$ cat config.mk
export PLATFORM = asap7
export DESIGN_NAME = shift_unit_mc
export DESIGN_NICKNAME = d
export VERILOG_FILES = /design/src/rtl/shift_unit_mc.sv
export SDC_FILE = /design/constraint.sdc
export NUM_CORES = 1
export LEC_CHECK = 0
export ABC_AREA = 1
export BUFFER_PORTS_ARGS = -buffer_cell BUFx2_ASAP7_75t_R
export CAP_MARGIN = 15
export CORE_MARGIN = 1.5
export CORE_UTILIZATION = 35
export CORNER = WC
export DETAILED_ROUTE_END_ITERATION = 16
export PLACE_DENSITY = 0.57
export SLEW_MARGIN = 20
export SYNTH_ARGS = -nofsm -noshare
export SYNTH_HDL_FRONTEND = slang
export SYNTH_SLANG_ARGS = --single-unit
$ cat constraint.sdc
# times in ps, capacitances in fF
create_clock -name clk -period 520 [get_ports clk]
set_input_delay 104 -clock clk [delete_from_list [all_inputs] [get_ports clk]]
set_output_delay 104 -clock clk [all_outputs]
set_load 5 [all_outputs]
$ cat src/rtl/shift_unit_mc.sv
// -----------------------------------------------------------------------------
// shift_unit_mc
//   Multicycle shifter for the multicycle datapath's ALU-result path. It shifts
//   rt by an immediate (shamt) or register (rs) amount, at most STEP bit
//   positions per clock, under a start / busy / done handshake.
//
//   Supported operations (op):
//     000 SLL   001 SLLV   - logical left, zero fill from the LSB
//     010 SRA   011 SRAV   - arithmetic right, fill with the sign of rt
//     100 SRL   101 SRLV   - logical right, zero fill from the MSB
//     110 ROTR  111 ROTRV  - rotate right
//   op[0] selects the amount source: 0 = shamt, 1 = rs[SHW-1:0].
//
// Ports
//   clk     in   1      clock, all state updates on the rising edge
//   reset   in   1      synchronous active-high reset, wins over everything
//   start   in   1      request, sampled only while idle
//   op      in   3      operation code (see above)
//   rt      in   WIDTH  value to shift
//   rs      in   WIDTH  variable amount source, only rs[SHW-1:0] is used
//   shamt   in   SHW    immediate amount
//   busy    out  1      high while shifting
//   done    out  1      one-cycle pulse, result valid
//   result  out  WIDTH  last result, held until the next operation finishes
//
// Operands, op and amount are captured on the accepting edge; the inputs may
// change freely afterwards. An amount of zero skips the shift phase entirely.
// -----------------------------------------------------------------------------
module shift_unit_mc #(
    parameter int  WIDTH = 32,
    parameter int  STEP  = 1,
    localparam int SHW   = $clog2(WIDTH)
) (
    input  logic             clk,
    input  logic             reset,
    input  logic             start,
    input  logic [2:0]       op,
    input  logic [WIDTH-1:0] rt,
    input  logic [WIDTH-1:0] rs,
    input  logic [SHW-1:0]   shamt,
    output logic             busy,
    output logic             done,
    output logic [WIDTH-1:0] result
);

    // STEP widened by one bit so that STEP == WIDTH still compares correctly
    // against the remaining amount.
    localparam logic [SHW:0] STEP_W = (SHW+1)'(STEP);

    typedef enum logic [1:0] {
        ST_IDLE  = 2'd0,
        ST_SHIFT = 2'd1,
        ST_DONE  = 2'd2
    } state_t;

    // Operation class, i.e. op[2:1]
    localparam logic [1:0] OPC_SLL  = 2'b00;
    localparam logic [1:0] OPC_SRA  = 2'b01;
    localparam logic [1:0] OPC_SRL  = 2'b10;
    localparam logic [1:0] OPC_ROTR = 2'b11;

    state_t           state_r;
    state_t           state_nx_s;
    logic             busy_r;
    logic             done_r;
    logic             busy_nx_s;
    logic             done_nx_s;

    logic [WIDTH-1:0] acc_r;
    logic [SHW-1:0]   rem_r;
    logic [1:0]       opc_r;
    logic             sign_r;
    logic [WIDTH-1:0] result_r;

    logic [SHW-1:0]   amt_s;
    logic             last_s;
    logic [SHW-1:0]   k_s;
    logic [WIDTH-1:0] shifted_s;
    logic             rs_unused_s;

    // Shift val by k positions (0..STEP) according to the operation class.
    // fill is the sign bit captured at accept, used for arithmetic right.
    function automatic logic [WIDTH-1:0] shift_step(
        input logic [WIDTH-1:0] val,
        input logic [SHW-1:0]   k,
        input logic [1:0]       opc,
        input logic             fill
    );
        logic [2*WIDTH-1:0] wide;
        logic [WIDTH-1:0]   res;
        wide = {(2*WIDTH){1'b0}};
        res  = val;
        case (opc)
            OPC_SLL: begin
                res = val << k;
            end
            OPC_SRA: begin
                wide = {{WIDTH{fill}}, val} >> k;
                res  = wide[WIDTH-1:0];
            end
            OPC_SRL: begin
                res = val >> k;
            end
            OPC_ROTR: begin
                // Bits leaving the LSB come back in from the upper copy.
                wide = {val, val} >> k;
                res  = wide[WIDTH-1:0];
            end
            default: begin
                res = val;
            end
        endcase
        return res;
    endfunction

    // Only the low SHW bits of rs carry an amount; the rest is ignored.
    assign rs_unused_s = ^rs[WIDTH-1:SHW];

    // Amount source select and per-cycle step size.
    always_comb begin
        amt_s     = shamt;
        last_s    = 1'b0;
        k_s       = {SHW{1'b0}};
        if (op[0]) begin
            amt_s = rs[SHW-1:0];
        end else begin
            amt_s = shamt;
        end
        // This edge finishes the operation when what remains fits in one step.
        last_s = ({1'b0, rem_r} <= STEP_W);
        if (last_s) begin
            k_s = rem_r;
        end else begin
            k_s = STEP_W[SHW-1:0];
        end
        shifted_s = shift_step(acc_r, k_s, opc_r, sign_r);
    end

    // State register with registered handshake outputs.
    always_ff @(posedge clk) begin
        if (reset) begin
            state_r <= ST_IDLE;
            busy_r  <= 1'b0;
            done_r  <= 1'b0;
        end else begin
            state_r <= state_nx_s;
            busy_r  <= busy_nx_s;
            done_r  <= done_nx_s;
        end
    end

    // Next-state logic.
    always_comb begin
        state_nx_s = state_r;
        case (state_r)
            ST_IDLE: begin
                if (start) begin
                    if (amt_s == {SHW{1'b0}}) begin
                        state_nx_s = ST_DONE;
                    end else begin
                        state_nx_s = ST_SHIFT;
                    end
                end else begin
                    state_nx_s = ST_IDLE;
                end
            end
            ST_SHIFT: begin
                if (last_s) begin
                    state_nx_s = ST_DONE;
                end else begin
                    state_nx_s = ST_SHIFT;
                end
            end
            ST_DONE: begin
                state_nx_s = ST_IDLE;
            end
            default: begin
                state_nx_s = ST_IDLE;
            end
        endcase
    end

    // Output decode from the next state, so busy/done come straight from flops.
    always_comb begin
        busy_nx_s = 1'b0;
        done_nx_s = 1'b0;
        case (state_nx_s)
            ST_SHIFT: begin
                busy_nx_s = 1'b1;
            end
            ST_DONE: begin
                done_nx_s = 1'b1;
            end
            default: begin
                busy_nx_s = 1'b0;
                done_nx_s = 1'b0;
            end
        endcase
    end

    // Datapath: capture on accept, shift while busy, publish on the final step.
    always_ff @(posedge clk) begin
        if (reset) begin
            acc_r    <= {WIDTH{1'b0}};
            rem_r    <= {SHW{1'b0}};
            opc_r    <= 2'b00;
            sign_r   <= 1'b0;
            result_r <= {WIDTH{1'b0}};
        end else begin
            case (state_r)
                ST_IDLE: begin
                    if (start) begin
                        acc_r  <= rt;
                        rem_r  <= amt_s;
                        opc_r  <= op[2:1];
                        sign_r <= rt[WIDTH-1];
                        // A zero amount goes straight to DONE with rt unchanged.
                        if (amt_s == {SHW{1'b0}}) begin
                            result_r <= rt;
                        end
                    end
                end
                ST_SHIFT: begin
                    acc_r <= shifted_s;
                    rem_r <= rem_r - k_s;
                    if (last_s) begin
                        result_r <= shifted_s;
                    end
                end
                default: begin
                    acc_r <= acc_r;
                end
            endcase
        end
    end

    assign busy   = busy_r;
    assign done   = done_r;
    assign result = result_r;

    shift_unit_mc_chk #(
        .WIDTH (WIDTH)
    ) u_chk (
        .clk    (clk),
        .reset  (reset),
        .busy   (busy_r),
        .done   (done_r),
        .result (result_r)
    );

endmodule

// -----------------------------------------------------------------------------
// shift_unit_mc_chk
//   Handshake properties of shift_unit_mc.
//
// Ports
//   clk, reset  clock and synchronous reset of the shifter
//   busy, done  handshake outputs under observation
//   result      result output under observation
// -----------------------------------------------------------------------------
module shift_unit_mc_chk #(
    parameter int WIDTH = 32
) (
    input logic             clk,
    input logic             reset,
    input logic             busy,
    input logic             done,
    input logic [WIDTH-1:0] result
);

    a_busy_done_excl: assert property (@(posedge clk) disable iff (reset)
        !(busy && done));

    a_done_single: assert property (@(posedge clk) disable iff (reset)
        done |=> !done);

    a_result_hold_in_shift: assert property (@(posedge clk) disable iff (reset)
        busy |=> (!busy || $stable(result)));

endmodule

# After elaboration in Yosys (flattened, before gate mapping)
# Cells that the tools add are included.
# W data, S select, Z words.
[classes]
n_shift = 4
add_sub_neg = 1
eq_ne = 9
reduce_logical = 7
order_cmp = 1
n_mux = 17
[op_table]
columns = ["cell", "count"]
rows = [
  ["$mux W32", 4],
  ["$pmux W32 S2", 2],
  ["$pmux W32 S4", 1],
  ["$shr A64 B5 Y32", 2],
  ["$shl A32 B5 Y32", 1],
  ["$shr A32 B5 Y32", 1],
  ["$mux W5", 3],
  ["$pmux W5 S2", 1],
  ["$eq A2 B1 Y1 const B", 3],
  ["$eq A2 B2 Y1 const B", 3],
  ["$mux W2", 3],
  ["$ne A2 B2 Y1 const B", 3],
  ["$le A5 B1 Y1 const B", 1],
  ["$logic_not A5 Y1", 1],
  ["$sub A5 B5 Y5", 1],
  ["$logic_not A2 Y1", 2],
  ["$pmux W2 S2", 1],
  ["$reduce_and A2 Y1", 2],
  ["$reduce_and A4 Y1", 1],
  ["$mux W1", 2],
  ["$reduce_bool A2 Y1", 1],
]
[totals]
regBits = 76
word_cells = 47
inputBits = 75
out_inout_bits = 34

# Depth between registers and ports, before layout
# Gate-level depths: netlist (run 1).
[logic_depth]
word_depth = 7
depth_mapped = 11
mapped_depth_nobuf = 9

# Worst setup path before layout (run 1)
# No wires, ideal clock.
[synth_path]
path_type = "register to register"
start = "register done (netlist name)"
end = "register acc_r[14]"
setup_slack_ps = 110.5
arrival_time_ps = 381.2
required_ps = 491.7
stages_incl_launch_ff = 8
path_cell_list = "DFFHQNx1 > INVx1 > AO21x1 > BUFx4f > INVx1 > BUFx3 > OA21x2 > OA21x2"
[synth_lines]
columns = ["element", "line", "source"]
rows = [
  ["end signal: assignment", "204", "acc_r <= {WIDTH{1'b0}};"],
  ["end signal: assignment", "213", "acc_r <= rt;"],
  ["end signal: assignment", "224", "acc_r <= shifted_s;"],
  ["end: declaration", "69", "logic [WIDTH-1:0] acc_r;"],
]

# Final worst setup path (run 1)
[layout_path]
start = "register rem_r[1]"
end = "register result_r[9] (netlist: result[9])"
[layout_via]
elab_chain_len = 6
elab_cells_between_ends = 11
classes_between = "order compare: 1; eq/ne: 1; shift: 4; mux: 4; reduce/logical: 1"
[layout_lines]
columns = ["element", "line", "source"]
rows = [
  ["start: declaration", "70", "logic [SHW-1:0] rem_r;"],
  ["start signal: assignment", "205", "rem_r <= {SHW{1'b0}};"],
  ["start signal: assignment", "214", "rem_r <= amt_s;"],
  ["start signal: assignment", "225", "rem_r <= rem_r - k_s;"],
  ["$le A5 B1 Y1", "130", "last_s = ({1'b0, rem_r} <= STEP_W);"],
  ["$mux W5", "131", "if (last_s) begin"],
  ["$shr A64 B5 Y32 (tied with other cells)", "106", "wide = {val, val} >> k;"],
  ["$pmux W32 S4", "93", "case (opc)"],
  ["$mux W32", "226", "if (last_s) begin"],
  ["$pmux W32 S2", "210", "case (state_r)"],
  ["end signal: assignment", "208", "result_r <= {WIDTH{1'b0}};"],
  ["end signal: assignment", "219", "result_r <= rt;"],
  ["end signal: assignment", "227", "result_r <= shifted_s;"],
  ["end: declaration", "73", "logic [WIDTH-1:0] result_r;"],
]
# Several ways; a longest one is shown, not always the timed one. The select of a mux whose other input is x is not followed.
# A chain may end at the register's enable or synchronous reset.

==> flow_metrics.py, run 1 <==
metrics = {
    "synth": {
        "synth.avg_cell_area_um2": 0.118,
        "yosys.area_share.adder_pct": 0,
        "syn_inst": 610,
        "synth_compound_area_share_pct": 39.0,
        "ys_types": 26,
        "synth_comb_area_leader": "compound AO/OA/AOI/OAI gates",
        "synth.top_cell.area_share_pct": 30.0,
        "synth-simple-area-share_pct": 19.8,
        "synth_common_cells": "AOI21x1, INVx1, DFFHQNx1",
        "ys_top_cells_by_area": "DFFHQNx1, AOI21x1, OAI21x1",
        "synth_nets": 685,
        "synthArstFlopShare_pct": 0,
        "ys_ff_latch": 74,
        "syn-cell-area_um2": 71.8,
        "synth_top_cell_by_area": "DFFHQNx1",
        "yosysMostFrequentCell": "AOI21x1",
        "yosys_most_used_dff": "DFFHQNx1",
        "synthXorXnorAreaFrac_pct": 0,
        "ys_seq_area_share_pct": 30.0,
        "ys_warn_count": 1,
    },
    "flow_run": {
        "max_cap_violations": 0,
    },
    "cts": {
        "numCtsBuffers": 9,
        "cts_setup_buffers": 0,
        "cts_max_level": 3,
        "clk_pin_slew_ps": 36,
        "cts_resized": 0,
        "cts_tree": "built",
        "cts_hold_buf": 0,
        "cts_max_path_buffers": 2,
        "worstSkewPairLatency_ps": 95,
        "clock-sinks": 74,
        "root_buffer": "BUFx4",
    },
    "power_and_ir_drop": {
        "power_density_nw_per_um2": 6150,
        "vdd_drop_max_uv": 1670,
        "p_leak_nw": 900,
    },
    "detailed_routing": {
        "drcViolationCount": 0,
        "m2_length_um": 642,
        "drt_iter0_drc": 96,
        "route.m4.wl_um": 114,
        "wl_m3_um": 729,
        "num_vias": 5124,
        "viasPerCell": 6.57,
        "wl_per_cell_um": 1.97,
        "drt-pass1-iter-count": 4,
        "wirelength_um": 1540,
        "drtAntennaViolNets": 0,
    },
    "critical_path": {
        "regToRegEndpoint": "result[9]$_SDFFE_PP0P_",
        "endpoint_kind": "flip-flop",
        "r2r_start": "rem_r[1]$_SDFFE_PP0P_",
        "crit_end": "result[9]$_SDFFE_PP0P_",
        "r2r_slack_ps": 41,
        "r2r_cells": 9,
        "startpoint_type": "flip-flop",
        "critPathLaunch": "rem_r[1]$_SDFFE_PP0P_",
        "arrival_ps": 546,
        "worstPathMaxFanout": 18,
        "critPathRequiredTime_ps": 588,
        "crit_type": "reg -> reg",
    },
    "layout": {
        "drive_above_1_share_pct": 30.5,
        "stdcell_count": 780,
        "insertedDiodeCount": 0,
        "fillCellCount": 1076,
        "nets": 746,
        "area_delta_synth_final_pct": 12.0,
    },
    "sta": {
        "fin_crit_ps": 479,
        "worst_pin_slew_ps": 227,
        "period_share_pct": 92.1,
        "finalHoldViolations": 0,
        "fin_worst_skew_ps": 6.59,
        "setup_violations": 0,
        "rsz0062_at_grt": "false",
        "fin_tns_setup_ps": 0,
        "finalMaxSlewViolations": 0,
        "fmax_ghz": 2.09,
        "relSlewSlack_pct": 29.1,
        "hold_slack_ps": 44.7,
    },
    "floorplan": {
        "core_area_um2": 201,
        "die_x_um": 17.3,
        "die_h_um": 17.3,
        "dieArea_um2": 300,
        "rows": 52,
        "pin_count": 109,
        "start_util_pct": 35.7,
    },
    "placed_design": {
        "gp_congestion": 0.510,
        "placed_cells": 764,
        "portBuffers": 81,
        "place_hpwl_um": 1110,
    },
    "global_route": {
        "track_usage_pct": 6.42,
        "grt-ovfl-total": 0,
        "grt_pass1_vias": 5077,
        "grt_pass1_wl_um": 2520,
        "grt_max_degree": 42,
    },
    "status": {
        "status": "completed",
    },
    "worst_hold_path": {
        "hp-class": "in -> reg",
    },
}
-- routing by layer --
metal / share of wire (%) / vias up / global-route usage (%)
M7: 0 / - / 0
M4: 7.4 / 53 / 2.39
M5: 3.3 / 0 / 1.87
M1: - / 2110 / -
M6: 0 / 0 / 0
M2: 42 / 2736 / 14.6
M3: 47 / 225 / 12.5
-- registers in the layout, summed over array words and instances (netlist names) --
name,cells
result,32
rem_r,5
busy,1
done,1
acc_r,32
opc_r,2
sign_r,1
-- placed cells by master (no fill, tap or decap), types with 2 or more instances in the layout --
master    instances
NAND2x1          72
BUFx4             9
INVx5             2
OAI21x1          62
NAND2x2           5
BUFx5             3
INVx2             7
BUFx2            86
AND2x2            7
AND2x4            2
AOI21x1          86
BUFx6f            3
NOR2x1           45
OA21x2           69
INVx1            78
BUFx10            3
DFFHQNx1         74
AND3x1           19
BUFx3             4
AO21x1           18
AOI22x1          11
-- worst min-delay path by stage --
| stage | from | cells after the start | to | slack (ps) |
|---|---|---|---|---|
| after global placement | sign_r$_SDFFE_PP0P_ | 1 | sign_r$_SDFFE_PP0P_ | 77 |
| after CTS | op[2] | 2 | opc_r[1]$_SDFFE_PP0P_ | 42 |
| final | op[2] | 2 | opc_r[1]$_SDFFE_PP0P_ | 45 |
| after global routing | op[2] | 2 | opc_r[1]$_SDFFE_PP0P_ | 36 |
| after floorplan | sign_r$_SDFFE_PP0P_ | 1 | sign_r$_SDFFE_PP0P_ | 75 |
| after detailed placement | sign_r$_SDFFE_PP0P_ | 1 | sign_r$_SDFFE_PP0P_ | 78 |
-- where the power goes --
group	switching (mW)	internal, mW	total [mW]
Sequential	0.0119	0.159	0.171
Combinational	0.134	0.0765	0.211
Clock	0.0512	0.0609	0.112
Total	0.197	0.296	0.494
-- final cells by class --
cell class | count | area, um^2 | area share (%)
timing repair buffer | 96 | 7.41 | 9.21
sequential | 74 | 21.6 | 26.8
inverter | 86 | 3.91 | 4.86
tap | 104 | 3.03 | 3.77
multi-input combinational | 404 | 42.2 | 52.5
clock inverter | 3 | 0.277 | 0.345
clock buffer | 13 | 1.97 | 2.45
-- through the flow --
stage	util [%]	worst slack, ps	total power [mW]	area (um^2)
2_1_floorplan	-	111	0.365	71.8
3_3_place_gp	38.9	53.8	0.387	78.2
3_5_place_dp	38.9	47.6	0.389	78.2
4_1_cts	40.0	45.4	0.498	80.4
5_1_grt	40.0	20.9	0.514	80.4
6_report	40.0	41.3	0.494	80.4
-- critical path, stage by stage (launching register included) --
cell,delay (ps)
DFFHQNx1,102
NAND2x1,41
NOR2x2,35
NAND2x2,27
BUFx2,63
AND2x4,74
AOI21x1,27
AOI21x1,34
NAND2x1,21
AOI21x1,20
-- kinds of logic (layout without fill, tap and decap cells) --
kind of cell / count (synthesis) / after routing
buf+inv: 132 / 198
flops: 74 / 74
simple gates: 154 / 154
compound gates: 250 / 250
No activity file was read; power rests on OpenSTA's default activity.
==> inputs of run 2 (changes only) <==
CORE_UTILIZATION = 57   (was 35)
PLACE_DENSITY = 0.84   (was 0.57)
==> run 2 against run 1 <==
  * Fmax up 1.9%
  * Clock skew down 0.064 ps
  * Total power down 1.0%
  * Largest cell class unchanged
==> flow_metrics.py, run 2 (synthesis results as in run 1) <==
metrics = {
    "cts": {
        "cts_hold_buf": 0,
        "cts_resized": 0,
        "cts_setup_buffers": 0,
        "clk_pin_slew_ps": 37,
        "root_buffer": "BUFx4",
        "numCtsBuffers": 9,
        "cts_max_path_buffers": 2,
        "worstSkewPairLatency_ps": 93,
        "cts_tree": "built",
        "clock-sinks": 74,
        "cts_max_level": 3,
    },
    "status": {
        "status": "completed",
    },
    "global_route": {
        "grt-ovfl-total": 0,
        "track_usage_pct": 8.73,
        "grt_max_degree": 36,
        "grt_pass1_wl_um": 2300,
        "grt_pass1_vias": 5059,
    },
    "layout": {
        "layout_common_cells": "BUFx2, AOI21x1, INVx1, DFFHQNx1, NAND2x1",
        "fillCellCount": 674,
        "fin_util_pct": 64.5,
        "area_delta_synth_final_pct": 11.1,
        "final_common_cell": "BUFx2",
        "nets": 749,
        "insertedDiodeCount": 0,
        "drive_above_1_share_pct": 30.6,
    },
    "detailed_routing": {
        "wirelength_um": 1380,
        "top_layer": "M5",
        "viasPerCell": 6.89,
        "drt-pass1-iter-count": 4,
        "drcViolationCount": 0,
        "wl_per_cell_um": 1.82,
        "route.m4.wl_um": 138,
        "m2_length_um": 537,
        "drtAntennaViolNets": 0,
        "wl_m3_um": 656,
        "drt_iter0_drc": 98,
        "num_vias": 5245,
    },
    "floorplan": {
        "die_h_um": 14.2,
        "core_area_um2": 124,
        "start_util_pct": 58.0,
        "pin_count": 109,
        "dieArea_um2": 202,
        "rows": 41,
        "die_x_um": 14.2,
    },
    "critical_path": {
        "arrival_ps": 538,
        "critPathRequiredTime_ps": 589,
        "slowest_stage": "DFFHQNx1",
        "critical_path.top_delay_family": "simple AND/OR/NAND/NOR gates",
        "critPathBufInv": 2,
        "path_cells": "NAND2x1 > NOR2x2 > NAND2x2 > INVx2 > BUFx6f > NAND2x1 > OAI21x1 > AOI21x1 > NAND2x1 > AOI21x1",
        "endpoint_kind": "flip-flop",
        "path_common_cell": "NAND2x1",
        "worstPathMaxFanout": 24,
        "r2r_slack_ps": 50,
        "cpPeakStageDelay_ps": 103,
        "startpoint_type": "flip-flop",
        "crit_type": "reg -> reg",
    },
    "placed_design": {
        "portBuffers": 81,
        "gp_congestion": 0.542,
        "place_hpwl_um": 1020,
        "pre_cts_ws_ps": 54.9,
    },
    "worst_hold_path": {
        "hp-class": "in -> reg",
    },
    "flow_run": {
        "max_cap_violations": 0,
    },
    "power_and_ir_drop": {
        "vdd_drop_max_uv": 3390,
        "p_leak_nw": 898,
        "power_density_nw_per_um2": 6130,
    },
    "sta": {
        "fin_worst_skew_ps": 6.53,
        "relSlewSlack_pct": 36.8,
        "fin_crit_ps": 470,
        "worst_pin_slew_ps": 202,
        "fmax_ghz": 2.13,
        "period_share_pct": 90.3,
        "rsz0062_at_grt": "false",
        "finalHoldViolations": 0,
        "finalMaxSlewViolations": 0,
        "fin_tns_setup_ps": 0,
        "setup_violations": 0,
        "layout_setup_ws_ps": 50.4,
    },
}
## run 2: cell types whose count changed in the layout (fill, tap and decap cells not counted)
cell and change:
INVx2 -1, BUFx4f +2, BUFx6f -1, BUFx2 +5, BUFx10 -1, INVx5 -1
INVx3 -1, INVx1 +1
## run 2: power breakdown
part | switching [mW] | internal [mW] | leakage (nW) | total [mW]
logic | 0.134 | 0.0764 | 655 | 0.211
registers | 0.0120 | 0.159 | 203 | 0.171
clock network | 0.0478 | 0.0598 | 39.7 | 0.108
total | 0.193 | 0.295 | 898 | 0.489
## run 2: final cells by class
type | instances | area (um^2) | area share, %
clock inverters | 1 | 0.102 | 0.128
well taps | 82 | 2.39 | 3.00
multi-input cells | 404 | 42.2 | 52.9
repair buffers | 99 | 7.55 | 9.46
inverters | 86 | 3.89 | 4.88
clock buffers | 15 | 2.07 | 2.59
flip-flops and latches | 74 | 21.6 | 27.0
## run 2: per-stage QoR
step / total power [mW] / hold WS [ps] / cell area (um^2) / std cells
after CTS: 0.490 / 44.8 / 79.8 / 761
after detailed placement: 0.386 / 78.4 / 77.7 / 745
final: 0.489 / 46.5 / 79.8 / 761
after floorplan: 0.365 / 74.5 / 71.8 / 610
after global routing: 0.506 / 40.6 / 79.8 / 761
after global placement: 0.383 / 77.0 / 77.7 / 745
## run 2: worst reg2reg max path: stages (launching register included)
cell	delay [ps]
DFFHQNx1	103
NAND2x1	42
NOR2x2	35
NAND2x2	52
INVx2	31
BUFx6f	51
NAND2x1	41
OAI21x1	23
AOI21x1	28
NAND2x1	21
AOI21x1	20
## run 2: path summary, 6_finish.rpt
kind,to,start,cells past startpoint
min reg2reg,sign_r$_SDFFE_PP0P_,sign_r$_SDFFE_PP0P_,1
max,result[20]$_SDFFE_PP0P_,rem_r[1]$_SDFFE_PP0P_,10
max reg2reg,result[20]$_SDFFE_PP0P_,rem_r[1]$_SDFFE_PP0P_,10
min,opc_r[0]$_SDFFE_PP0P_,op[1],2
## run 2: routing by layer
metal,vias up,GRT usage [%]
M5,0,2.71
M7,-,0
M3,269,16.9
M4,51,3.37
M2,2810,19.7
M1,2115,-
M6,0,0
